This run uses the ASAP7 PDK with modified .lib files. The gates' delay, capacitance and power values were changed, so the results differ from those of the original ASAP7. The other PDK files (.lef, .gds, wire RC) are unchanged.

--- src/rtl/tm1640_digit_seq_if.sv ---
// Byte handshake between the digit sequencer and the tm1640 byte driver.
// The sequencer presents a byte with tm_latch; the driver answers with tm_busy.
interface tm1640_digit_seq_if;
  logic       tm_latch;
  logic [7:0] tm_byte;
  logic       tm_end;
  logic       tm_busy;

  modport master (output tm_latch, output tm_byte, output tm_end, input tm_busy);
  modport slave  (input tm_latch, input tm_byte, input tm_end, output tm_busy);
endinterface

--- src/rtl/tm1640_digit_seq.sv ---
// TM1640 frame sequencer: snapshots a hex digit vector, decodes it to segment bytes
// and streams CMD1, CMD2, N data bytes, CMD3 to the byte driver one handshake at a time.
// Frames are requested by reset release, an update pulse or the refresh timer.
module tm1640_digit_seq #(
  parameter int NUM_DIGITS     = 9,
  parameter int REFRESH_CYCLES = 1200000
) (
  input  logic                    clk,
  input  logic                    rst,
  input  logic [4*NUM_DIGITS-1:0] digits,
  input  logic [NUM_DIGITS-1:0]   dp,
  input  logic                    blank_lz,
  input  logic [2:0]              brightness,
  input  logic                    display_on,
  input  logic                    update,
  tm1640_digit_seq_if.master      tm,
  output logic                    busy,
  output logic                    frame_done
);

  typedef enum logic [2:0] {S_IDLE, S_LOAD, S_SEND, S_WAIT, S_DONE} state_t;

  localparam int LAST = NUM_DIGITS + 2;
  localparam int KW   = $clog2(LAST + 1);
  localparam logic [KW-1:0] K_LAST = KW'(LAST);

  state_t state, state_n;
  logic   pending;
  logic   tick;
  logic   start;
  logic [KW-1:0] k;

  // frame snapshot, frozen for the whole frame
  logic [4*NUM_DIGITS-1:0] s_digits;
  logic [NUM_DIGITS-1:0]   s_dp;
  logic                    s_blank;
  logic [2:0]              s_bright;
  logic                    s_on;

  logic [NUM_DIGITS-1:0][7:0] seg_byte;
  logic [7:0]                 step_byte;
  logic                       step_end;

  assign start = (state == S_IDLE) && pending;

  // gfedcba pattern for one hex digit
  function automatic logic [6:0] seg7(input logic [3:0] d);
    case (d)
      4'h0: seg7 = 7'h3F;  4'h1: seg7 = 7'h06;  4'h2: seg7 = 7'h5B;  4'h3: seg7 = 7'h4F;
      4'h4: seg7 = 7'h66;  4'h5: seg7 = 7'h6D;  4'h6: seg7 = 7'h7D;  4'h7: seg7 = 7'h07;
      4'h8: seg7 = 7'h7F;  4'h9: seg7 = 7'h6F;  4'hA: seg7 = 7'h77;  4'hB: seg7 = 7'h7C;
      4'hC: seg7 = 7'h39;  4'hD: seg7 = 7'h5E;  4'hE: seg7 = 7'h79;  default: seg7 = 7'h71;
    endcase
  endfunction

  // Refresh timer: free-running in every state, wraps on the tick.
  generate
    if (REFRESH_CYCLES == 0) begin : g_norefresh
      assign tick = 1'b0;
    end else begin : g_refresh
      localparam int RW = (REFRESH_CYCLES > 1) ? $clog2(REFRESH_CYCLES) : 1;
      logic [RW-1:0] rcnt;
      assign tick = (rcnt == RW'(REFRESH_CYCLES - 1));
      // count clk cycles between refresh requests
      always_ff @(posedge clk or posedge rst) begin
        if (rst)       rcnt <= '0;
        else if (tick) rcnt <= '0;
        else           rcnt <= rcnt + RW'(1);
      end
    end
  endgenerate

  // Frame request flag; a request arriving mid-frame queues exactly one more frame.
  always_ff @(posedge clk or posedge rst) begin
    if (rst) begin
      pending <= 1'b1;
    end else begin
      if (start)           pending <= 1'b0;
      if (update || tick)  pending <= 1'b1;
    end
  end

  // Decode snapshot to segment bytes; leading zeros blank until the first non-zero
  // digit, and the rightmost digit always shows so an all-zero value reads "0".
  always_comb begin
    logic       lz;
    logic [3:0] d;
    seg_byte = '0;
    lz       = s_blank;
    d        = 4'h0;
    for (int i = 0; i < NUM_DIGITS; i++) begin
      d = s_digits[4*i +: 4];
      if (lz && (d == 4'h0) && (i != NUM_DIGITS - 1)) begin
        seg_byte[i] = {s_dp[i], 7'h00};
      end else begin
        lz          = 1'b0;
        seg_byte[i] = {s_dp[i], seg7(d)};
      end
    end
  end

  // Byte and stop flag for the current step of the frame
  always_comb begin
    step_byte = 8'h00;
    step_end  = 1'b0;
    if (k == KW'(0)) begin
      step_byte = 8'h40;
      step_end  = 1'b1;
    end else if (k == KW'(1)) begin
      step_byte = 8'hC0;
      step_end  = 1'b0;
    end else if (k == K_LAST) begin
      step_byte = {4'b1000, s_on, s_bright};
      step_end  = 1'b1;
    end else begin
      for (int i = 0; i < NUM_DIGITS; i++) begin
        if (k == KW'(i + 2)) begin
          step_byte = seg_byte[i];
          step_end  = (i == NUM_DIGITS - 1);
        end
      end
    end
  end

  // FSM state register
  always_ff @(posedge clk or posedge rst) begin
    if (rst) state <= S_IDLE;
    else     state <= state_n;
  end

  // FSM next state: one LOAD/SEND/WAIT round per byte
  always_comb begin
    state_n = state;
    case (state)
      S_IDLE: if (pending)     state_n = S_LOAD;
      S_LOAD: if (!tm.tm_busy) state_n = S_SEND;
      S_SEND: if (tm.tm_busy)  state_n = S_WAIT;
      S_WAIT: if (!tm.tm_busy) state_n = (k == K_LAST) ? S_DONE : S_LOAD;
      S_DONE:                  state_n = S_IDLE;
      default:                 state_n = S_IDLE;
    endcase
  end

  // Datapath: snapshot, step index and registered driver outputs
  always_ff @(posedge clk or posedge rst) begin
    if (rst) begin
      tm.tm_latch <= 1'b0;
      tm.tm_byte  <= 8'h00;
      tm.tm_end   <= 1'b0;
      busy        <= 1'b0;
      frame_done  <= 1'b0;
      k           <= '0;
      s_digits    <= '0;
      s_dp        <= '0;
      s_blank     <= 1'b0;
      s_bright    <= 3'd0;
      s_on        <= 1'b0;
    end else begin
      frame_done <= 1'b0;
      case (state)
        S_IDLE: if (pending) begin
          s_digits <= digits;
          s_dp     <= dp;
          s_blank  <= blank_lz;
          s_bright <= brightness;
          s_on     <= display_on;
          busy     <= 1'b1;
          k        <= '0;
        end
        S_LOAD: if (!tm.tm_busy) begin
          tm.tm_byte  <= step_byte;
          tm.tm_end   <= step_end;
          tm.tm_latch <= 1'b1;
        end
        S_SEND: if (tm.tm_busy) tm.tm_latch <= 1'b0;
        S_WAIT: if (!tm.tm_busy) begin
          if (k == K_LAST) frame_done <= 1'b1;
          else             k <= k + KW'(1);
        end
        S_DONE: busy <= 1'b0;
        default: ;
      endcase
    end
  end

endmodule
--- src/flat_wrapper.sv ---
// flat-port wrapper written by rule: the top's interface ports become plain ports
module tm1640_digit_seq_flat 
#(
  parameter int NUM_DIGITS     = 9,
  parameter int REFRESH_CYCLES = 1200000
)
  (clk, rst, digits, dp, blank_lz, brightness, display_on, update, busy, frame_done, tm_tm_latch, tm_tm_byte, tm_tm_end, tm_tm_busy);
  tm1640_digit_seq_if tm_i ();
  input  logic clk;
  input  logic rst;
  input  logic [4*NUM_DIGITS-1:0] digits;
  input  logic [NUM_DIGITS-1:0] dp;
  input  logic blank_lz;
  input  logic [2:0] brightness;
  input  logic display_on;
  input  logic update;
  output logic busy;
  output logic frame_done;
  output wire logic [$bits(tm_i.tm_latch)-1:0] tm_tm_latch;
  output wire logic [$bits(tm_i.tm_byte)-1:0] tm_tm_byte;
  output wire logic [$bits(tm_i.tm_end)-1:0] tm_tm_end;
  input wire logic [$bits(tm_i.tm_busy)-1:0] tm_tm_busy;
  assign tm_tm_latch = tm_i.tm_latch;
  assign tm_tm_byte = tm_i.tm_byte;
  assign tm_tm_end = tm_i.tm_end;
  assign tm_i.tm_busy = tm_tm_busy;
  tm1640_digit_seq #(.NUM_DIGITS(NUM_DIGITS), .REFRESH_CYCLES(REFRESH_CYCLES)) u_core (.clk(clk), .rst(rst), .digits(digits), .dp(dp), .blank_lz(blank_lz), .brightness(brightness), .display_on(display_on), .update(update), .tm(tm_i), .busy(busy), .frame_done(frame_done));
endmodule
--- config.mk ---
export PLATFORM = asap7
export DESIGN_NAME = tm1640_digit_seq_flat
export DESIGN_NICKNAME = d
export VERILOG_FILES = /design/src/rtl/tm1640_digit_seq_if.sv /design/src/rtl/tm1640_digit_seq.sv /design/src/flat_wrapper.sv
export SDC_FILE = /design/constraint.sdc
export NUM_CORES = 1
export LEC_CHECK = 0
export BUFFER_PORTS_ARGS = -buffer_cell BUFx2_ASAP7_75t_R
export CAP_MARGIN = 25
export CELL_PAD_IN_SITES_DETAIL_PLACEMENT = 0
export CELL_PAD_IN_SITES_GLOBAL_PLACEMENT = 1
export CORE_MARGIN = 1
export CORE_UTILIZATION = 30
export CORNER = WC
export CTS_CLUSTER_DIAMETER = 30
export DETAILED_ROUTE_END_ITERATION = 10
export PLACE_DENSITY = 0.56
export SLEW_MARGIN = 20
export SYNTH_ARGS = -nofsm -noshare
export SYNTH_HDL_FRONTEND = slang
export SYNTH_SLANG_ARGS = --single-unit
export WC_NLDM_LIB_FILES = /design/modified/asap7sc7p5t_AO_RVT_SS_nldm_211120.lib /design/modified/asap7sc7p5t_INVBUF_RVT_SS_nldm_220122.lib /design/modified/asap7sc7p5t_OA_RVT_SS_nldm_211120.lib /design/modified/asap7sc7p5t_SIMPLE_RVT_SS_nldm_211120.lib /design/modified/asap7sc7p5t_SEQ_RVT_SS_nldm_220123.lib
--- constraint.sdc ---
# times in ps, capacitances in fF
create_clock -name clk -period 1780 [get_ports clk]
set_clock_uncertainty 15 [all_clocks]
set_input_delay 356 -clock clk [delete_from_list [all_inputs] [get_ports clk]]
set_output_delay 356 -clock clk [all_outputs]
set_load 2 [all_outputs]
--- asap7_excerpts/config.mk ---
# Excerpt of asap7/config.mk
# A value set with ?= is a default, which the design's own settings replace.
export DONT_USE_CELLS          = *x1p*_ASAP7* *xp*_ASAP7*
export DONT_USE_CELLS          += SDF* ICG*
export MIN_ROUTING_LAYER       ?= M2
export MIN_CLK_ROUTING_LAYER   ?= M4
export MAX_ROUTING_LAYER       ?= M7
--- asap7_excerpts/tech.lef ---
# Excerpt of asap7/lef/asap7_tech_1x_201209.lef
LAYER M1
  TYPE ROUTING ;
  DIRECTION VERTICAL ;
  PITCH 0.036 ;
  WIDTH 0.018 ;
END M1
LAYER M2
  TYPE ROUTING ;
  DIRECTION HORIZONTAL ;
  WIDTH 0.018 ;
  PITCH 0.045 0.036 ;
END M2
LAYER M3
  TYPE ROUTING ;
  DIRECTION VERTICAL ;
  PITCH 0.036 ;
  WIDTH 0.018 ;
END M3
LAYER M4
  TYPE ROUTING ;
  DIRECTION HORIZONTAL ;
  PITCH 0.048 ;
  WIDTH 0.024 ;
END M4
LAYER M5
  TYPE ROUTING ;
  DIRECTION VERTICAL ;
  PITCH 0.048 ;
  WIDTH 0.024 ;
END M5
LAYER M6
  TYPE ROUTING ;
  DIRECTION HORIZONTAL ;
  PITCH 0.064 ;
  WIDTH 0.032 ;
END M6
LAYER M7
  TYPE ROUTING ;
  DIRECTION VERTICAL ;
  PITCH 0.064 ;
  WIDTH 0.032 ;
  TYPE ROUTING ;
  DIRECTION VERTICAL ;
END M7
# Excerpt of asap7/lef/asap7sc7p5t_28_R_1x_220121a.lef
SITE asap7sc7p5t
  CLASS CORE ;
  SIZE 0.054 BY 0.270 ;
END asap7sc7p5t
--- asap7_excerpts/setRC.tcl ---
# Excerpt of asap7/setRC.tcl
# kohm/um and fF/um, for estimates until the routed wires are extracted.
set_layer_rc -layer M2 -resistance 4.62311E-02 -capacitance 1.84542E-01
set_layer_rc -layer M3 -resistance 3.63251E-02 -capacitance 1.53955E-01
set_layer_rc -layer M4 -resistance 2.03083E-02 -capacitance 1.89434E-01
set_layer_rc -layer M5 -resistance 1.93005E-02 -capacitance 1.71593E-01
set_layer_rc -layer M6 -resistance 1.18619E-02 -capacitance 1.76146E-01
set_layer_rc -layer M7 -resistance 1.25311E-02 -capacitance 1.47030E-01
set_wire_rc -signal -resistance 3.23151E-02 -capacitance 1.73323E-01
set_wire_rc -clock -resistance 5.13971E-02 -capacitance 1.44549E-01
--- asap7_excerpts/modified/cells.lib ---
/* modified .lib: these are not the original PDK's values */
/* Excerpt of the modified library that the flow read. It holds, for a selection of cell families,
   the type with the most total area after synthesis of the first run. Some cells of the worst setup
   path after synthesis of the first run are included. Some of that path's arcs have their delay
   table, with only the index points near the path's slews and loads. Of an arc's conditions, only
   those that set its delay on the path are kept. Further tables are examples, with their first few
   index points only. All files have the units and conditions of the first. Everything else is left
   out. */
/* /design/modified/asap7sc7p5t_AO_RVT_SS_nldm_211120.lib (modified) */
library (asap7sc7p5t_AO_RVT_SS_nldm_211120) {
  delay_model : table_lookup;
  capacitive_load_unit (1,ff);
  leakage_power_unit : "1pW";
  time_unit : "1ps";
  voltage_unit : "1V";
  nom_voltage : 0.63;
  lu_table_template (delay_template_7x7_x1) {
    variable_1 : input_net_transition;
    variable_2 : total_output_net_capacitance;
  }
  power_lut_template (power_template_7x7_x1) {
    variable_1 : input_transition_time;
    variable_2 : total_output_net_capacitance;
  }
  cell (AO21x1_ASAP7_75t_R) {
    area : 0.08748;
    leakage_power () {
      value : 861.608;
    }
    pin (Y) {
      direction : output;
      function : "(A1 * A2) + (B)";
      internal_power () {
        related_pin : "B";
        when : "(!A1 * !A2)";
        rise_power (power_template_7x7_x1) {
          index_1 ("5, 10, 20");
          index_2 ("0.72, 1.44");
          values ( \
            "0.147796, 0.152644", \
            "0.143515, 0.14855", \
            "0.135643, 0.140099" \
          );
        }
      }
    }
    pin (A1) {
      direction : input;
      capacitance : 0.421895;
    }
    pin (A2) {
      direction : input;
      capacitance : 0.433167;
    }
    pin (B) {
      direction : input;
      capacitance : 0.433896;
    }
  }
  cell (AO221x1_ASAP7_75t_R) {
    area : 0.1458;
    pin (Y) {
      direction : output;
      function : "(A1 * A2) + (B1 * B2) + (C)";
      timing () {
        related_pin : "C";
        timing_sense : positive_unate;
        timing_type : combinational;
        when : "(A1 * !A2 * B1 * !B2)";
        cell_fall (delay_template_7x7_x1) {
          index_1 ("20, 40, 80, 160");
          index_2 ("0.72, 1.44");
          values ( \
            "53.7015, 59.9165", \
            "58.6841, 64.8888", \
            "67.6164, 74.0377", \
            "79.8545, 86.5984" \
          );
        }
      }
    }
    pin (A1) {
      direction : input;
      capacitance : 0.358467;
    }
    pin (A2) {
      direction : input;
      capacitance : 0.331828;
    }
    pin (B1) {
      direction : input;
      capacitance : 0.396598;
    }
    pin (B2) {
      direction : input;
      capacitance : 0.36987;
    }
    pin (C) {
      direction : input;
      capacitance : 0.367274;
    }
  }
}
/* /design/modified/asap7sc7p5t_INVBUF_RVT_SS_nldm_220122.lib (modified) */
library (asap7sc7p5t_INVBUF_RVT_SS_nldm_211120) {
  lu_table_template (delay_template_7x7_x1) {
    variable_1 : input_net_transition;
    variable_2 : total_output_net_capacitance;
  }
  cell (BUFx2_ASAP7_75t_R) {
    area : 0.0729;
    leakage_power () {
      value : 1414.43;
    }
    pin (Y) {
      direction : output;
      function : "A";
      timing () {
        related_pin : "A";
        timing_sense : positive_unate;
        timing_type : combinational;
        cell_fall (delay_template_7x7_x1) {
          index_1 ("5, 10, 20");
          index_2 ("2.88, 5.76");
          values ( \
            "52.7098, 65.5861", \
            "55.3783, 68.2729", \
            "61.2994, 74.1767" \
          );
        }
      }
    }
    pin (A) {
      direction : input;
      capacitance : 0.471045;
    }
  }
  cell (BUFx6f_ASAP7_75t_R) {
    area : 0.1458;
    pin (Y) {
      direction : output;
      function : "A";
      timing () {
        related_pin : "A";
        timing_sense : positive_unate;
        timing_type : combinational;
        cell_fall (delay_template_7x7_x1) {
          index_1 ("20, 40, 80");
          index_2 ("2.88, 5.76, 11.52");
          values ( \
            "46.9574, 52.4738, 61.6761", \
            "58.1727, 63.7268, 72.8809", \
            "74.6877, 80.6594, 90.3597" \
          );
        }
      }
    }
    pin (A) {
      direction : input;
      capacitance : 1.04089;
    }
  }
  cell (INVx1_ASAP7_75t_R) {
    area : 0.04374;
    leakage_power () {
      value : 551.583;
    }
    pin (Y) {
      direction : output;
      function : "!A";
      timing () {
        related_pin : "A";
        timing_sense : negative_unate;
        timing_type : combinational;
        cell_rise (delay_template_7x7_x1) {
          index_1 ("5, 10");
          index_2 ("0.72, 1.44");
          values ( \
            "9.24051, 13.5997", \
            "10.8861, 15.2753" \
          );
        }
      }
    }
    pin (A) {
      direction : input;
      capacitance : 0.596129;
    }
  }
}
/* /design/modified/asap7sc7p5t_OA_RVT_SS_nldm_211120.lib (modified) */
library (asap7sc7p5t_OA_RVT_SS_nldm_211120) {
  lu_table_template (delay_template_7x7_x1) {
    variable_1 : input_net_transition;
    variable_2 : total_output_net_capacitance;
  }
  power_lut_template (power_template_7x7_x1) {
    variable_1 : input_transition_time;
    variable_2 : total_output_net_capacitance;
  }
  cell (OA21x2_ASAP7_75t_R) {
    area : 0.10206;
    leakage_power () {
      value : 1996.54;
    }
    pin (Y) {
      direction : output;
      function : "(A1 * B) + (A2 * B)";
      internal_power () {
        related_pin : "B";
        when : "(!A1 * A2)";
        rise_power (power_template_7x7_x1) {
          index_1 ("5, 10, 20");
          index_2 ("1.44, 2.88, 5.76");
          values ( \
            "0.192716, 0.201181, 0.209069", \
            "0.190019, 0.198187, 0.20621", \
            "0.185465, 0.192861, 0.200873" \
          );
        }
      }
    }
    pin (A1) {
      direction : input;
      capacitance : 0.379624;
    }
    pin (A2) {
      direction : input;
      capacitance : 0.401764;
    }
    pin (B) {
      direction : input;
      capacitance : 0.39339;
    }
  }
  cell (OA22x2_ASAP7_75t_R) {
    area : 0.1458;
    pin (Y) {
      direction : output;
      function : "(A1 * B1) + (A1 * B2) + (A2 * B1) + (A2 * B2)";
      timing () {
        related_pin : "B2";
        timing_sense : positive_unate;
        timing_type : combinational;
        when : "(A1 * !A2 * !B1)";
        cell_fall (delay_template_7x7_x1) {
          index_1 ("5, 10, 20");
          index_2 ("1.44, 2.88");
          values ( \
            "56.1535, 64.1539", \
            "58.0351, 66.0362", \
            "62.1053, 70.0976" \
          );
        }
      }
    }
    pin (A1) {
      direction : input;
      capacitance : 0.374077;
    }
    pin (A2) {
      direction : input;
      capacitance : 0.402308;
    }
    pin (B1) {
      direction : input;
      capacitance : 0.340955;
    }
    pin (B2) {
      direction : input;
      capacitance : 0.379872;
    }
  }
}
/* /design/modified/asap7sc7p5t_SIMPLE_RVT_SS_nldm_211120.lib (modified) */
library (asap7sc7p5t_SIMPLE_RVT_SS_nldm_211120) {
  lu_table_template (delay_template_7x7_x1) {
    variable_1 : input_net_transition;
    variable_2 : total_output_net_capacitance;
  }
  cell (AND4x1_ASAP7_75t_R) {
    area : 0.10206;
    leakage_power () {
      value : 664.032;
    }
    pin (Y) {
      direction : output;
      function : "(A * B * C * D)";
      timing () {
        related_pin : "A";
        timing_sense : positive_unate;
        timing_type : combinational;
        cell_rise (delay_template_7x7_x1) {
          index_1 ("5, 10");
          index_2 ("0.72, 1.44");
          values ( \
            "38.0072, 44.3263", \
            "39.0146, 45.3111" \
          );
        }
      }
    }
    pin (A) {
      direction : input;
      capacitance : 0.45351;
    }
    pin (B) {
      direction : input;
      capacitance : 0.418972;
    }
    pin (C) {
      direction : input;
      capacitance : 0.415993;
    }
    pin (D) {
      direction : input;
      capacitance : 0.431714;
    }
  }
  cell (MAJx2_ASAP7_75t_R) {
    area : 0.13122;
    leakage_power () {
      value : 2529.21;
    }
    pin (Y) {
      direction : output;
      function : "(A * B) + (A * C) + (B * C)";
      timing () {
        related_pin : "A";
        timing_sense : positive_unate;
        timing_type : combinational;
        cell_rise (delay_template_7x7_x1) {
          index_1 ("5, 10, 20");
          index_2 ("1.44, 2.88, 5.76");
          values ( \
            "51.3702, 60.9112, 77.4334", \
            "53.8413, 63.3558, 79.8981", \
            "59.0206, 68.5142, 85.0251" \
          );
        }
      }
    }
    pin (A) {
      direction : input;
      capacitance : 0.550321;
    }
    pin (B) {
      direction : input;
      capacitance : 1.03577;
    }
    pin (C) {
      direction : input;
      capacitance : 0.873795;
    }
  }
  cell (NAND2x1_ASAP7_75t_R) {
    area : 0.08748;
    leakage_power () {
      value : 581.343;
    }
    pin (Y) {
      direction : output;
      function : "(!A) + (!B)";
      timing () {
        related_pin : "A";
        timing_sense : negative_unate;
        timing_type : combinational;
        cell_rise (delay_template_7x7_x1) {
          index_1 ("5, 10, 20");
          index_2 ("0.72, 1.44");
          values ( \
            "24.1539, 31.8128", \
            "26.807, 34.5317", \
            "32.5155, 40.1933" \
          );
        }
      }
    }
    pin (A) {
      direction : input;
      capacitance : 0.656678;
    }
    pin (B) {
      direction : input;
      capacitance : 0.656355;
    }
  }
  cell (NOR2x1_ASAP7_75t_R) {
    area : 0.08748;
    leakage_power () {
      value : 865.619;
    }
    pin (Y) {
      direction : output;
      function : "(!A * !B)";
      timing () {
        related_pin : "A";
        timing_sense : negative_unate;
        timing_type : combinational;
        cell_rise (delay_template_7x7_x1) {
          index_1 ("5, 10");
          index_2 ("0.72, 1.44");
          values ( \
            "16.8731, 22.4997", \
            "18.8479, 24.5163" \
          );
        }
      }
    }
    pin (A) {
      direction : input;
      capacitance : 0.836782;
    }
    pin (B) {
      direction : input;
      capacitance : 0.850532;
    }
  }
  cell (OR3x1_ASAP7_75t_R) {
    area : 0.08748;
    leakage_power () {
      value : 1153.67;
    }
    pin (Y) {
      direction : output;
      function : "(A) + (B) + (C)";
    }
    pin (A) {
      direction : input;
      capacitance : 0.477786;
    }
    pin (B) {
      direction : input;
      capacitance : 0.444486;
    }
    pin (C) {
      direction : input;
      capacitance : 0.444939;
    }
  }
  cell (OR4x1_ASAP7_75t_R) {
    area : 0.10206;
    pin (Y) {
      direction : output;
      function : "(A) + (B) + (C) + (D)";
      timing () {
        related_pin : "D";
        timing_sense : positive_unate;
        timing_type : combinational;
        cell_fall (delay_template_7x7_x1) {
          index_1 ("5, 10");
          index_2 ("0.72, 1.44");
          values ( \
            "49.4874, 54.9651", \
            "50.3818, 55.8712" \
          );
        }
      }
    }
    pin (A) {
      direction : input;
      capacitance : 0.48197;
    }
    pin (B) {
      direction : input;
      capacitance : 0.443596;
    }
    pin (C) {
      direction : input;
      capacitance : 0.440092;
    }
    pin (D) {
      direction : input;
      capacitance : 0.456703;
    }
  }
  cell (OR5x1_ASAP7_75t_R) {
    area : 0.11664;
    pin (Y) {
      direction : output;
      function : "(A) + (B) + (C) + (D) + (E)";
      timing () {
        related_pin : "E";
        timing_sense : positive_unate;
        timing_type : combinational;
        cell_fall (delay_template_7x7_x1) {
          index_1 ("10, 20, 40");
          index_2 ("0.72, 1.44");
          values ( \
            "62.4677, 68.6394", \
            "64.1307, 70.2914", \
            "66.8131, 72.9706" \
          );
        }
      }
    }
    pin (A) {
      direction : input;
      capacitance : 0.42026;
    }
    pin (B) {
      direction : input;
      capacitance : 0.378223;
    }
    pin (C) {
      direction : input;
      capacitance : 0.376879;
    }
    pin (D) {
      direction : input;
      capacitance : 0.377992;
    }
    pin (E) {
      direction : input;
      capacitance : 0.410353;
    }
  }
  cell (TIEHIx1_ASAP7_75t_R) {
    area : 0.04374;
    leakage_power () {
      value : 1.01567;
    }
    pin (H) {
      direction : output;
      function : "1";
    }
  }
  cell (XOR2x2_ASAP7_75t_R) {
    area : 0.16038;
    leakage_power () {
      value : 2205.33;
    }
    pin (Y) {
      direction : output;
      function : "(A * !B) + (!A * B)";
      timing () {
        related_pin : "A";
        timing_sense : positive_unate;
        timing_type : combinational;
        when : "!B";
        cell_rise (delay_template_7x7_x1) {
          index_1 ("5, 10, 20");
          index_2 ("1.44, 2.88, 5.76");
          values ( \
            "44.0594, 52.2031, 66.2346", \
            "46.0021, 54.1284, 68.15", \
            "49.3488, 57.4748, 71.4738" \
          );
        }
      }
    }
    pin (A) {
      direction : input;
      capacitance : 0.593078;
    }
    pin (B) {
      direction : input;
      capacitance : 0.630809;
    }
  }
}
/* /design/modified/asap7sc7p5t_SEQ_RVT_SS_nldm_220123.lib (modified) */
library (asap7sc7p5t_SEQ_RVT_SS_nldm_220123) {
  lu_table_template (delay_template_7x7) {
    variable_1 : input_net_transition;
    variable_2 : total_output_net_capacitance;
  }
  power_lut_template (passive_power_template_7x1) {
    variable_1 : input_transition_time;
  }
  cell (DFFASRHQNx1_ASAP7_75t_R) {
    area : 0.37908;
    leakage_power () {
      value : 3804.17;
    }
    pin (QN) {
      direction : output;
      function : "IQN";
      timing () {
        related_pin : "CLK";
        timing_sense : non_unate;
        timing_type : rising_edge;
        cell_rise (delay_template_7x7) {
          index_1 ("5, 10");
          index_2 ("0.72, 1.44, 2.88");
          values ( \
            "114.625, 126.984, 147.477", \
            "117.425, 129.806, 150.293" \
          );
        }
      }
    }
    pin (CLK) {
      direction : input;
      capacitance : 0.433982;
      internal_power () {
        when : "(!D * !RESETN * !SETN * !QN)";
        rise_power (passive_power_template_7x1) {
          index_1 ("5, 10");
          values ( \
            "0.333261, 0.330793" \
          );
        }
      }
    }
    pin (D) {
      direction : input;
      capacitance : 0.527811;
    }
    pin (RESETN) {
      direction : input;
      capacitance : 0.704025;
    }
    pin (SETN) {
      direction : input;
      capacitance : 1.02641;
    }
    ff (IQN,IQNN) {
      clear : "!SETN";
      clocked_on : "CLK";
      next_state : "!D";
      preset : "!RESETN";
    }
  }
}
The following results are with the modified .lib, not the original.
### Use of the excerpt's cells after synthesis of the first run

Cells by type:

| library cell | number | area of all instances (sq um) |
|---|---|---|
| DFFASRHQNx1 | 91 | 34.496 |
| AO21x1 | 91 | 7.961 |
| OA21x2 | 78 | 7.961 |
| BUFx2 | 106 | 7.727 |
| OR3x1 | 58 | 5.074 |
| NAND2x1 | 40 | 3.499 |
| OR4x1 | 34 | 3.470 |
| INVx1 | 78 | 3.412 |
| AND4x1 | 25 | 2.552 |
| XOR2x2 | 12 | 1.925 |
| NOR2x1 | 14 | 1.225 |
| AO221x1 | 8 | 1.166 |
| OA22x2 | 5 | 0.729 |
| OR5x1 | 6 | 0.700 |
| MAJx2 | 5 | 0.656 |
| BUFx6f | 4 | 0.583 |
| TIEHIx1 | 1 | 0.044 |
| types not in the excerpt (26) | 170 | 19.873 |
| total | 826 | 103.051 |

### Cell delays on the worst setup path before layout of the first run

OpenSTA, ideal clock, no wires.

| launch | value |
|---|---|
| kind | input to register |
| input arrival | 356.0 ps |

Arc by arc:

| library cell | timing arc | edges | input transition (ps) | load (fF) | cell delay (ps) |
|---|---|---|---|---|---|
| OR4x1 | D->Y | fall->fall | 0.0 | 0.47 | 46.7 |
| BUFx2 | A->Y | fall->fall | 18.9 | 4.93 | 69.8 |
| AO221x1 | C->Y | fall->fall | 51.4 | 0.41 | 58.5 |
| OR5x1 | E->Y | fall->fall | 18.5 | 0.38 | 60.9 |
| OA22x2 | B2->Y | fall->fall | 19.3 | 1.04 | 59.6 |
| BUFx6f | A->Y | fall->fall | 23.9 | 0.52 | 44.6 |

| end of the path | value |
|---|---|
| arrival time | 696.2 ps |
| required time | 1,746.7 ps |
| path slack | 1,050.4 ps |

The following results are with the modified .lib, not the original.
==> results of run 1 <==
routing by layer:
layer	global-route usage, %	share of wire (%)	vias up
M3	13.9	48	294
M2	17.8	44	4529
M4	1.50	5.1	56
M1	-	-	2903
M5	1.86	2.7	0
M7	0	0	-
M6	0	0	0
kinds of logic after synthesis:
| family | count (synthesis) | share of synthesized area (%) |
|---|---|---|
| AOI/OAI and AO/OA | 256 | 27.0 |
| xor gates and xnor gates | 21 | 3.27 |
| adders and majority gates | 5 | 0.637 |
| buffers and inverters | 196 | 12.1 |
| DFF | 91 | 33.5 |
| other | 1 | 0.0424 |
| and+or+nand+nor | 256 | 23.5 |
report_power, final:
part	total, mW	switching, mW	leakage [nW]	internal (mW)
registers	0.141	0.0319	212	0.109
clock network	0.0293	0.0183	18.7	0.0110
logic	0.203	0.0650	546	0.137
total	0.373	0.115	777	0.257
final timing paths:
check	startpoint	end	slack, ps	depth (start not counted)
max	u_core.tm.tm_byte[0]	tm_tm_byte[0]	968	2
max reg2reg	u_core.s_digits[1]	u_core.tm.tm_byte[5]	1084	6
max in group asynchronous	rst	u_core.pending	1301	3
min in group asynchronous	rst	u_core.tm.tm_byte[4]	183	2
min reg2reg	u_core.k[0]	u_core.k[0]	120	1
min	u_core.k[0]	u_core.k[0]	120	1
cell type report:
class,instances,share of cell area [%]
multi-input cells,538,51.2
clock inverters,6,0.879
flip-flops and latches,91,31.5
repair buffers,72,5.10
inverters,78,3.14
tie cells,91,3.64
clock buffers,10,0.906
well taps,136,3.62
flip-flops by register name, indices dropped and copies added (netlist names), 3 cells and up:
register               flops
u_core.s_digits           36
u_core.g_refresh.rcnt     21
u_core.s_dp                9
u_core.tm.tm_byte          8
u_core.k                   4
u_core.s_bright            3
u_core.state               3
critical path, stage by stage (launching register included):
cell and delay (ps):
DFFASRHQNx1 189, INVx1 23, BUFx2 57
cell usage in the layout (no fill, tap or decap), types with 5 or more instances in the layout:
| cell | synthesis | final |
|---|---|---|
| AO21x1 | 91 | 91 |
| DFFASRHQNx1 | 91 | 91 |
| TIEHIx1 | 1 | 91 |
| OA21x2 | 78 | 78 |
| INVx1 | 78 | 77 |
| BUFx2 | 106 | 66 |
| OR3x1 | 58 | 58 |
| NAND2x1 | 40 | 40 |
| OR4x1 | 34 | 34 |
| AND2x2 | 27 | 27 |
| AND3x1 | 26 | 26 |
| AND4x1 | 25 | 25 |
| OA211x2 | 24 | 24 |
| NOR2x1 | 14 | 14 |
| OR2x2 | 13 | 13 |
| XOR2x2 | 12 | 12 |
| OAI21x1 | 10 | 10 |
| XNOR2x2 | 9 | 9 |
| BUFx4 | 0 | 9 |
| AO32x1 | 8 | 8 |
| AO221x1 | 8 | 8 |
| AOI21x1 | 7 | 7 |
| OA31x2 | 6 | 6 |
| OR5x1 | 6 | 6 |
| AO22x1 | 5 | 5 |
| OA22x2 | 5 | 5 |
| MAJx2 | 5 | 5 |
Yosys cell counts, types with 5 or more instances:
master	n
AND2x2	27
AND3x1	26
AND4x1	25
AO21x1	91
AO221x1	8
AO22x1	5
AO32x1	8
AOI21x1	7
BUFx2	106
BUFx3	7
DFFASRHQNx1	91
INVx1	78
MAJx2	5
NAND2x1	40
NOR2x1	14
OA211x2	24
OA21x2	78
OA22x2	5
OA31x2	6
OAI21x1	10
OR2x2	13
OR3x1	58
OR4x1	34
OR5x1	6
XNOR2x2	9
XOR2x2	12
stage by stage:
stage / utilization (%) / total power [mW]
floorplan: - / 0.349
global placement: 31.7 / 0.346
detailed placement: 31.7 / 0.345
CTS: 32.2 / 0.374
global route: 32.3 / 0.387
finish: 32.3 / 0.373
==> flow_metrics.env, run 1 <==
export IMPL_syn_area_sq_um=103
export IMPL_fp_row_count=68
export IMPL_tns_ps=0
export IMPL_avgSynthCellArea_sq_um=0.125
export IMPL_hold_ws_ps=120
export IMPL_grt_pass1_vias=6960
export IMPL_maxSlewHeadroom_pct=29.2
export IMPL_ys_seq_elements=91
export IMPL_fin_cells=1022
export IMPL_ys_types=43
export IMPL_drive_gt1_share_pct=31.7
export IMPL_rsz0062_at_grt="no"
export IMPL_yosysTopAreaCellShare_pct=33.5
export IMPL_clkTransAtPathRegs_ps=76
export IMPL_max_cap_viol_count=0
export IMPL_cts_tree="done"
export IMPL_detail_route_antenna_nets=0
export IMPL_hold_viol_final=0
export IMPL_route_vias_total=7782
export IMPL_setup_viol=0
export IMPL_end_kind="output port"
export IMPL_multi_input_area_sq_um=56.1
export IMPL_coreArea_sq_um=339
export IMPL_clock_latency_ps=174
export IMPL_async_flop_share_pct=100
export IMPL_postPlaceCellArea_sq_um=107
export IMPL_cts_buffers=9
export IMPL_startpoint_type="flip-flop"
export IMPL_yosys_warnings=1
export IMPL_drc=0
export IMPL_grt_usage_pct=7.17
export IMPL_area_delta_synth_final_pct=6.24
export IMPL_min_path_type="flip-flop to flip-flop"
export IMPL_yosys_area_top_type="DFFASRHQNx1"
export IMPL_fp_dieH_um=20.5
export IMPL_slew_viol_final=0
export IMPL_status="complete, no violations"
export IMPL_start_util_pct=30.4
export IMPL_setup_slack_ps=968
export IMPL_p_per_area_mw_per_mm2=3410
export IMPL_wl_m2_um=1130
export IMPL_wl_um=2560
export IMPL_path_max_fanout=2
export IMPL_gr_total_overflow=0
export IMPL_cts_num_sinks=91
export IMPL_cts_path_max_buffers=2
export IMPL_dp_cells=1004
export IMPL_design_area_sq_um=109
export IMPL_timing_final_crit_share_pct=45.6
export IMPL_register_area_sq_um=34.5
export IMPL_drt_iter0_drc=178
export IMPL_drt_pass1_iterations=4
export IMPL_gp_congestion=0.583
export IMPL_netlist_top_cells_area="DFFASRHQNx1 (33%), AO21x1 (7.7%), OA21x2 (7.7%), BUFx2 (7.5%), OR3x1 (4.9%)"
export IMPL_dieArea_sq_um=422
export IMPL_io_buffers=65
export IMPL_io_pins=66
export IMPL_cts_resized=0
export IMPL_crit_arrival_ps=441
export IMPL_ys_seq_area_share_pct=33.5
export IMPL_syn_inst=826
export IMPL_ctsHtreeMaxLevel=3
export IMPL_ir_drop_v=0.000602
export IMPL_grt_pass1_wl_um=3860
export IMPL_fmax_mhz=1230
export IMPL_fin_crit_ps=812
export IMPL_wl_m3_um=1230
export IMPL_n_fill_cell=1757
export IMPL_hpwl_um=1860
export IMPL_dr_wl_m4_um=130
export IMPL_worst_setup_path_type="flip-flop to output port"
export IMPL_grt_max_degree=62
export IMPL_diodes=0
export IMPL_p_leak_nw=777
export IMPL_viasPerCell=7.61
export IMPL_max_slew_worst_pin_slew_ps=227
export IMPL_die_w_um=20.5
export IMPL_cts_setup_buffers=0
export IMPL_final_nets=935
export IMPL_cts_root_buf="BUFx4"
export IMPL_wl_per_cell_um=2.50
export IMPL_critPathRequiredTime_ps=1409
export IMPL_ctsHoldBuffers=0
export IMPL_synthFlopType="DFFASRHQNx1"
export IMPL_dp_slack_ps=1006
No activity file was read; power rests on OpenSTA's default activity.
==> inputs of run 2 (changes only) <==
--- a/config.mk
+++ b/config.mk
@@ -5,6 +5,7 @@
 export SDC_FILE = /design/constraint.sdc
 export NUM_CORES = 1
 export LEC_CHECK = 0
+export ABC_AREA = 1
 export BUFFER_PORTS_ARGS = -buffer_cell BUFx2_ASAP7_75t_R
 export CAP_MARGIN = 25
 export CELL_PAD_IN_SITES_DETAIL_PLACEMENT = 0
==> constraint.sdc (replaced) <==
# times in ps, capacitances in fF
create_clock -name clk -period 780 [get_ports clk]
set_clock_uncertainty 15 [all_clocks]
set_input_delay 156 -clock clk [delete_from_list [all_inputs] [get_ports clk]]
set_output_delay 156 -clock clk [all_outputs]
set_load 2 [all_outputs]
The following results are with the modified .lib, not the original.
==> run 2 against run 1 <==
  * Via count increased by 3.2%
  * Clock power increased by 130%
  * Total power up 140%
  * Worst setup slack worse by 840 ps
  * Die area is 3.6% higher
  * Sequential power grew 110%
  * Flip-flop and latch count unchanged
  * Critical path depth rose by 8
  * Synthesized cell count rose by 11%
  * Cell area grew 8.8%
  * Final cell count is 17% higher
  * Utilization rose by 1.6 points
  * Largest power group unchanged
==> flow_metrics.env, run 2 <==
export IMPL_min_path_type="input pin to flip-flop"
export IMPL_grt_usage_pct=7.06
export IMPL_cts_num_sinks=91
export IMPL_maxSlewHeadroom_pct=23.0
export IMPL_synthTopCellsByCount="INVx1 (129), AND3x1 (111), AO21x1 (104)"
export IMPL_yosysTopAreaCellShare_pct=32.2
export IMPL_crit_arrival_ps=784
export IMPL_dr_wl_m4_um=92
export IMPL_drive_gt1_share_pct=23.3
export IMPL_yosysMostFrequentCell="INVx1"
export IMPL_io_buffers=65
export IMPL_cts_resized=0
export IMPL_io_pins=66
export IMPL_clkTransAtPathRegs_ps=76
export IMPL_setup_viol=0
export IMPL_cts_buffers=9
export IMPL_cp_common_cell="AOI21x1"
export IMPL_area_delta_synth_final_pct=11.1
export IMPL_critPathRequiredTime_ps=909
export IMPL_largest_reg_flops=36
export IMPL_viasPerCell=6.71
export IMPL_startpoint_type="flip-flop"
export IMPL_start_util_pct=30.5
export IMPL_coreArea_sq_um=351
export IMPL_final_common_cell="INVx1"
export IMPL_fmax_mhz=1530
export IMPL_ys_seq_area_share_pct=32.2
export IMPL_netlist_top_cells_area="DFFASRHQNx1 (32%), AOI21x1 (9.1%), AND3x1 (9.1%), AO21x1 (8.5%), BUFx2 (5.7%)"
export IMPL_fp_row_count=69
export IMPL_gp_congestion=0.564
export IMPL_cp_slowest_cell="DFFASRHQNx1"
export IMPL_final_nets=1107
export IMPL_min_from="dp[8]"
export IMPL_hold_viol_final=0
export IMPL_path_max_fanout=12
export IMPL_wl_m2_um=1090
export IMPL_p_per_area_mw_per_mm2=7500
export IMPL_ys_types=36
export IMPL_end_kind="flip-flop"
export IMPL_detail_route_antenna_nets=0
export IMPL_grt_max_degree=47
export IMPL_cts_setup_buffers=0
export IMPL_cts_tree="done"
export IMPL_p_leak_nw=799
export IMPL_gr_total_overflow=0
export IMPL_ctsHtreeMaxLevel=3
export IMPL_drt_iter0_drc=146
export IMPL_ys_seq_elements=91
export IMPL_rsz0062_at_grt="no"
export IMPL_async_flop_share_pct=100
export IMPL_worst_setup_path_type="flip-flop to flip-flop"
export IMPL_wl_m3_um=1240
export IMPL_timing_final_crit_share_pct=84.0
export IMPL_fp_dieH_um=20.9
export IMPL_synthFlopType="DFFASRHQNx1"
export IMPL_grt_pass1_wl_um=3910
export IMPL_slew_viol_final=0
export IMPL_syn_area_sq_um=107
export IMPL_wl_per_cell_um=2.07
export IMPL_critPathMaxStageDelay_ps=252
export IMPL_fin_cells=1196
export IMPL_max_cap_viol_count=0
export IMPL_status="complete, no violations"
export IMPL_dieArea_sq_um=437
export IMPL_wl_um=2480
export IMPL_syn_inst=918
export IMPL_timing_rr_start="u_core.s_digits[2]"
export IMPL_cts_path_max_buffers=2
export IMPL_crit_chain="AND2x2 -> AND3x4 -> AOI21x1 -> INVx1 -> NOR2x1 -> AOI21x1 -> AND2x2 -> NAND2x1 -> AOI211x1 -> AOI21x1"
export IMPL_diodes=0
export IMPL_route_vias_total=8030
export IMPL_crit_path_start="u_core.s_digits[2]"
export IMPL_avgSynthCellArea_sq_um=0.117
export IMPL_max_slew_worst_pin_slew_ps=246
export IMPL_yosys_area_top_type="DFFASRHQNx1"
export IMPL_dp_cells=1121
export IMPL_regMostFlops="u_core.s_digits"
export IMPL_fin_crit_ps=655
export IMPL_drc=0
export IMPL_tns_ps=0
export IMPL_reg_top3="u_core.s_digits: 36 flops, u_core.g_refresh.rcnt: 21 flops, u_core.s_dp: 9 flops"
export IMPL_yosys_warnings=1
export IMPL_grt_pass1_vias=7428
export IMPL_ir_drop_v=0.00144
export IMPL_cts_root_buf="BUFx4"
export IMPL_hpwl_um=1890
export IMPL_die_w_um=20.9
export IMPL_ctsHoldBuffers=53
export IMPL_clock_latency_ps=182
export IMPL_final_cell_mix="INVx1 (126), BUFx2 (122), AND3x1 (111), AO21x1 (104)"
export IMPL_drt_pass1_iterations=4
## run 2: through the flow
step / util [%] / instance area [sq um] / worst slack, ps / total power, mW / hold WS (ps)
finish: 33.9 / 119 / 125 / 0.893 / 20.7
global route: 33.9 / 119 / 98.0 / 0.936 / -2.12
CTS: 33.7 / 118 / 121 / 0.897 / 3.47
detailed placement: 32.1 / 113 / 138 / 0.826 / 110
global placement: 32.1 / 113 / 146 / 0.829 / 109
floorplan: - / 111 / 25.3 / 0.821 / 105
## run 2: cell families after synthesis
logic type	Yosys count	share of synthesized area [%]
other	1	0.0408
flip-flops	91	32.2
XOR/XNOR	8	1.20
AO/OA/AOI/OAI	261	26.2
AND/OR/NAND/NOR	331	27.9
buffers and inverters	226	12.5
## run 2: routing by layer
layer / up-vias / GRT usage, % / part of all wire [%]
M1: 3201 / - / -
M2: 4546 / 16.9 / 44
M3: 229 / 14.0 / 50
M4: 54 / 1.52 / 3.7
M5: 0 / 1.94 / 2.5
M6: 0 / 0 / 0
M7: - / 0 / 0
## run 2: worst max-delay path: cells and delay by family (launching register included)
family                 cells  cell delay [ps]
DFF                        1              252
and+or+nand+nor            5              205
AOI/OAI and AO/OA          4              114
buffers and inverters      1               30
## run 2: final timing paths
path / endpoint / slack [ps] / cells after the start
setup reg to reg: u_core.tm.tm_byte[0] / 125 / 10
hold reg to reg: u_core.g_refresh.rcnt[0] / 107 / 0
max in group asynchronous: u_core.tm.tm_byte[6] / 458 / 5
setup / recovery: u_core.tm.tm_byte[0] / 125 / 10
hold / removal: u_core.s_dp[8] / 21 / 3
min in group asynchronous: u_core.g_refresh.rcnt[0] / 59 / 4
## run 2: area by class of cell
| cell class | count | area [sq um] |
|---|---|---|
| Clock buffer | 9 | 0.919 |
| Clock inverter | 7 | 0.816 |
| Fill cell | 1863 | 232 |
| Inverter | 130 | 5.76 |
| Multi-Input combinational cell | 600 | 59.3 |
| Sequential cell | 91 | 34.5 |
| Tap cell | 138 | 4.02 |
| Tie cell | 91 | 3.98 |
| Timing Repair Buffer | 130 | 9.83 |
## run 2: power by group
part,internal [mW],switching [mW],total (mW)
registers,0.242,0.0577,0.300
logic,0.305,0.220,0.525
clock network,0.0245,0.0431,0.0676
==> inputs of run 3 (changes only) <==
--- a/config.mk
+++ b/config.mk
@@ -15,7 +15,7 @@
 export CORNER = WC
 export CTS_CLUSTER_DIAMETER = 30
 export DETAILED_ROUTE_END_ITERATION = 10
-export PLACE_DENSITY = 0.56
+export PLACE_DENSITY = 0.58
 export SLEW_MARGIN = 20
 export SYNTH_ARGS = -nofsm -noshare
 export SYNTH_HDL_FRONTEND = slang
==> constraint.sdc (replaced) <==
# times in ps, capacitances in fF
create_clock -name clk -period 535 [get_ports clk]
set_clock_uncertainty 15 [all_clocks]
set_input_delay 107 -clock clk [delete_from_list [all_inputs] [get_ports clk]]
set_output_delay 107 -clock clk [all_outputs]
set_load 2 [all_outputs]
The following results are with the modified .lib, not the original.
==> run 3 against run 2 <==
  * Fmax is 11% higher
  * Sequential power is 34% higher
  * Routed wire length rose by 4.5%
  * Non-clock buffer count increased by 165
  * Global-route usage increased by 0.35 points
  * Total power increased by 64%
  * Critical path depth unchanged
  * Clock power rose by 49%
  * Flip-flop and latch count unchanged
  * The run now ends with negative setup slack unresolved
==> flow_metrics.env, run 3 (synthesized netlist as in run 2, its figures left out) <==
export IMPL_multi_input_area_sq_um=60.7
export IMPL_crit_arrival_ps=763
export IMPL_reg_top3="u_core.s_digits: 36 flops, u_core.g_refresh.rcnt: 21 flops, u_core.s_dp: 9 flops"
export IMPL_design_area_sq_um=136
export IMPL_crit_path_start="u_core.k[2]"
export IMPL_largest_reg_flops=36
export IMPL_timing_final_crit_share_pct=110
export IMPL_hold_viol_final=0
export IMPL_timing_rr_start="u_core.k[2]"
export IMPL_io_buffers=65
export IMPL_final_nets=1272
export IMPL_end_kind="flip-flop"
export IMPL_fin_crit_ps=588
export IMPL_hold_ws_ps=20.7
export IMPL_grt_pass1_vias=8438
export IMPL_final_common_cell="BUFx2"
export IMPL_drive_gt1_share_pct=35.6
export IMPL_cts_path_max_buffers=2
export IMPL_maxSlewHeadroom_pct=38.7
export IMPL_wl_m3_um=1350
export IMPL_clkTransAtPathRegs_ps=75
export IMPL_n_fill_cell=1918
export IMPL_drt_iter0_drc=183
export IMPL_io_pins=66
export IMPL_ctsHtreeMaxLevel=3
export IMPL_fp_dieH_um=20.9
export IMPL_slew_viol_final=0
export IMPL_violations="negative setup slack"
export IMPL_grt_max_degree=54
export IMPL_ir_drop_v=0.00226
export IMPL_p_total_mw=1.46
export IMPL_gp_congestion=0.551
export IMPL_wl_um=2590
export IMPL_route_vias_total=8737
export IMPL_path_max_fanout=8
export IMPL_p_leak_nw=1050
export IMPL_grt_pass1_wl_um=4130
export IMPL_cts_num_sinks=91
export IMPL_final_cell_mix="BUFx2 (161), INVx1 (122), AND3x1 (106), BUFx3 (106), AO21x1 (104)"
export IMPL_critPathRequiredTime_ps=710
export IMPL_worst_setup_path_type="flip-flop to flip-flop"
export IMPL_setup_viol=21
export IMPL_viasPerCell=6.42
export IMPL_min_path_type="input pin to flip-flop"
export IMPL_wl_m2_um=1070
export IMPL_reg2reg_slack_ps=-53
export IMPL_max_slew_worst_pin_slew_ps=196
export IMPL_wl_per_cell_um=1.90
export IMPL_die_w_um=20.9
export IMPL_drc=0
export IMPL_regMostFlops="u_core.s_digits"
export IMPL_max_cap_viol_count=0
export IMPL_startpoint_type="flip-flop"
export IMPL_p_per_area_mw_per_mm2=10700
export IMPL_min_from="brightness[2]"
export IMPL_gr_total_overflow=0
export IMPL_diodes=0
export IMPL_rsz0062_at_grt="yes"
export IMPL_fp_row_count=69
export IMPL_coreArea_sq_um=351
export IMPL_dr_wl_m4_um=109
export IMPL_clock_latency_ps=183
export IMPL_postPlaceCellArea_sq_um=123
export IMPL_dp_slack_ps=-56.0
export IMPL_status="complete, but fails checks"
export IMPL_cts_tree="done"
export IMPL_register_area_sq_um=34.5
export IMPL_setup_slack_ps=-53.1
export IMPL_cts_buffers=9
export IMPL_grt_usage_pct=7.41
export IMPL_detail_route_antenna_nets=0
export IMPL_dieArea_sq_um=437
export IMPL_hpwl_um=2050
export IMPL_cts_root_buf="BUFx4"
export IMPL_fmax_mhz=1700
export IMPL_drt_pass1_iterations=3
export IMPL_start_util_pct=30.5
export IMPL_area_delta_synth_final_pct=27.1
-- run 3: cell types whose count changed in the layout (fill, tap and decap cells not counted), moves of 7 or more --
cell | before | now
NAND2x1 | 38 | 31
BUFx3 | 5 | 106
BUFx6f | 2 | 28
NAND2x2 | 1 | 8
NOR2x2 | 0 | 7
BUFx2 | 122 | 161
NOR2x1 | 61 | 54
-- run 3: metal layers --
metal  global-route usage (%)  part of all wire, %  vias up
M7                          0                    0        -
M6                          0                    0        0
M5                       1.83                  2.4        0
M4                       1.48                  4.2       58
M3                       15.8                   52      266
M2                       16.8                   41     4882
M1                          -                    -     3531
-- run 3: final timing paths --
| path | to | depth (start not counted) |
|---|---|---|
| worst max register to register | u_core.tm.tm_byte[3] | 10 |
| worst max-delay path | u_core.tm.tm_byte[3] | 10 |
| worst min-delay path | u_core.s_bright[2] | 4 |
| max in group asynchronous | u_core.k[3] | 6 |
| min in group asynchronous | u_core.g_refresh.rcnt[6] | 5 |
| worst min register to register | u_core.s_dp[4] | 2 |
-- run 3: critical path, cell delays in order (launching register included) --
cell	delay, ps
DFFASRHQNx1	201
INVx1	46
NOR2x2	42
NAND2x2	87
AOI21x1	30
AND2x2	36
AOI21x1	18
AND3x1	39
AND2x2	31
AND3x1	36
AOI21x1	16
-- run 3: layout make-up --
| class | count | share of cell area [%] |
|---|---|---|
| multi-input combinational | 600 | 44.6 |
| sequential | 91 | 25.3 |
| timing repair buffer | 295 | 18.4 |
| inverter | 130 | 4.30 |
| tap | 138 | 2.95 |
| tie | 91 | 2.92 |
| clock inverter | 7 | 0.803 |
| clock buffer | 9 | 0.674 |
-- run 3: timing repair --
action,in CTS,in global routing
hold buffers,107,1
pin swaps,13,5
hold endpoints to repair,102,4
setup endpoints to repair,31,28
gates resized for setup,35,5
setup buffers,17,5
-- run 3: report_power, final --
part / switching (mW) / total, mW / leakage, nW / internal [mW]
registers: 0.0484 / 0.402 / 196 / 0.353
logic: 0.390 / 0.959 / 833 / 0.568
clock network: 0.0639 / 0.101 / 19.9 / 0.0371
-- run 3: metrics by stage --
step,instances,setup TNS [ps],util (%)
global route,1361,-1109,38.8
CTS,1356,-654,38.6
floorplan,1008,-348,-
finish,1361,-522,38.8
detailed placement,1216,-536,34.9
global placement,1216,-471,34.9
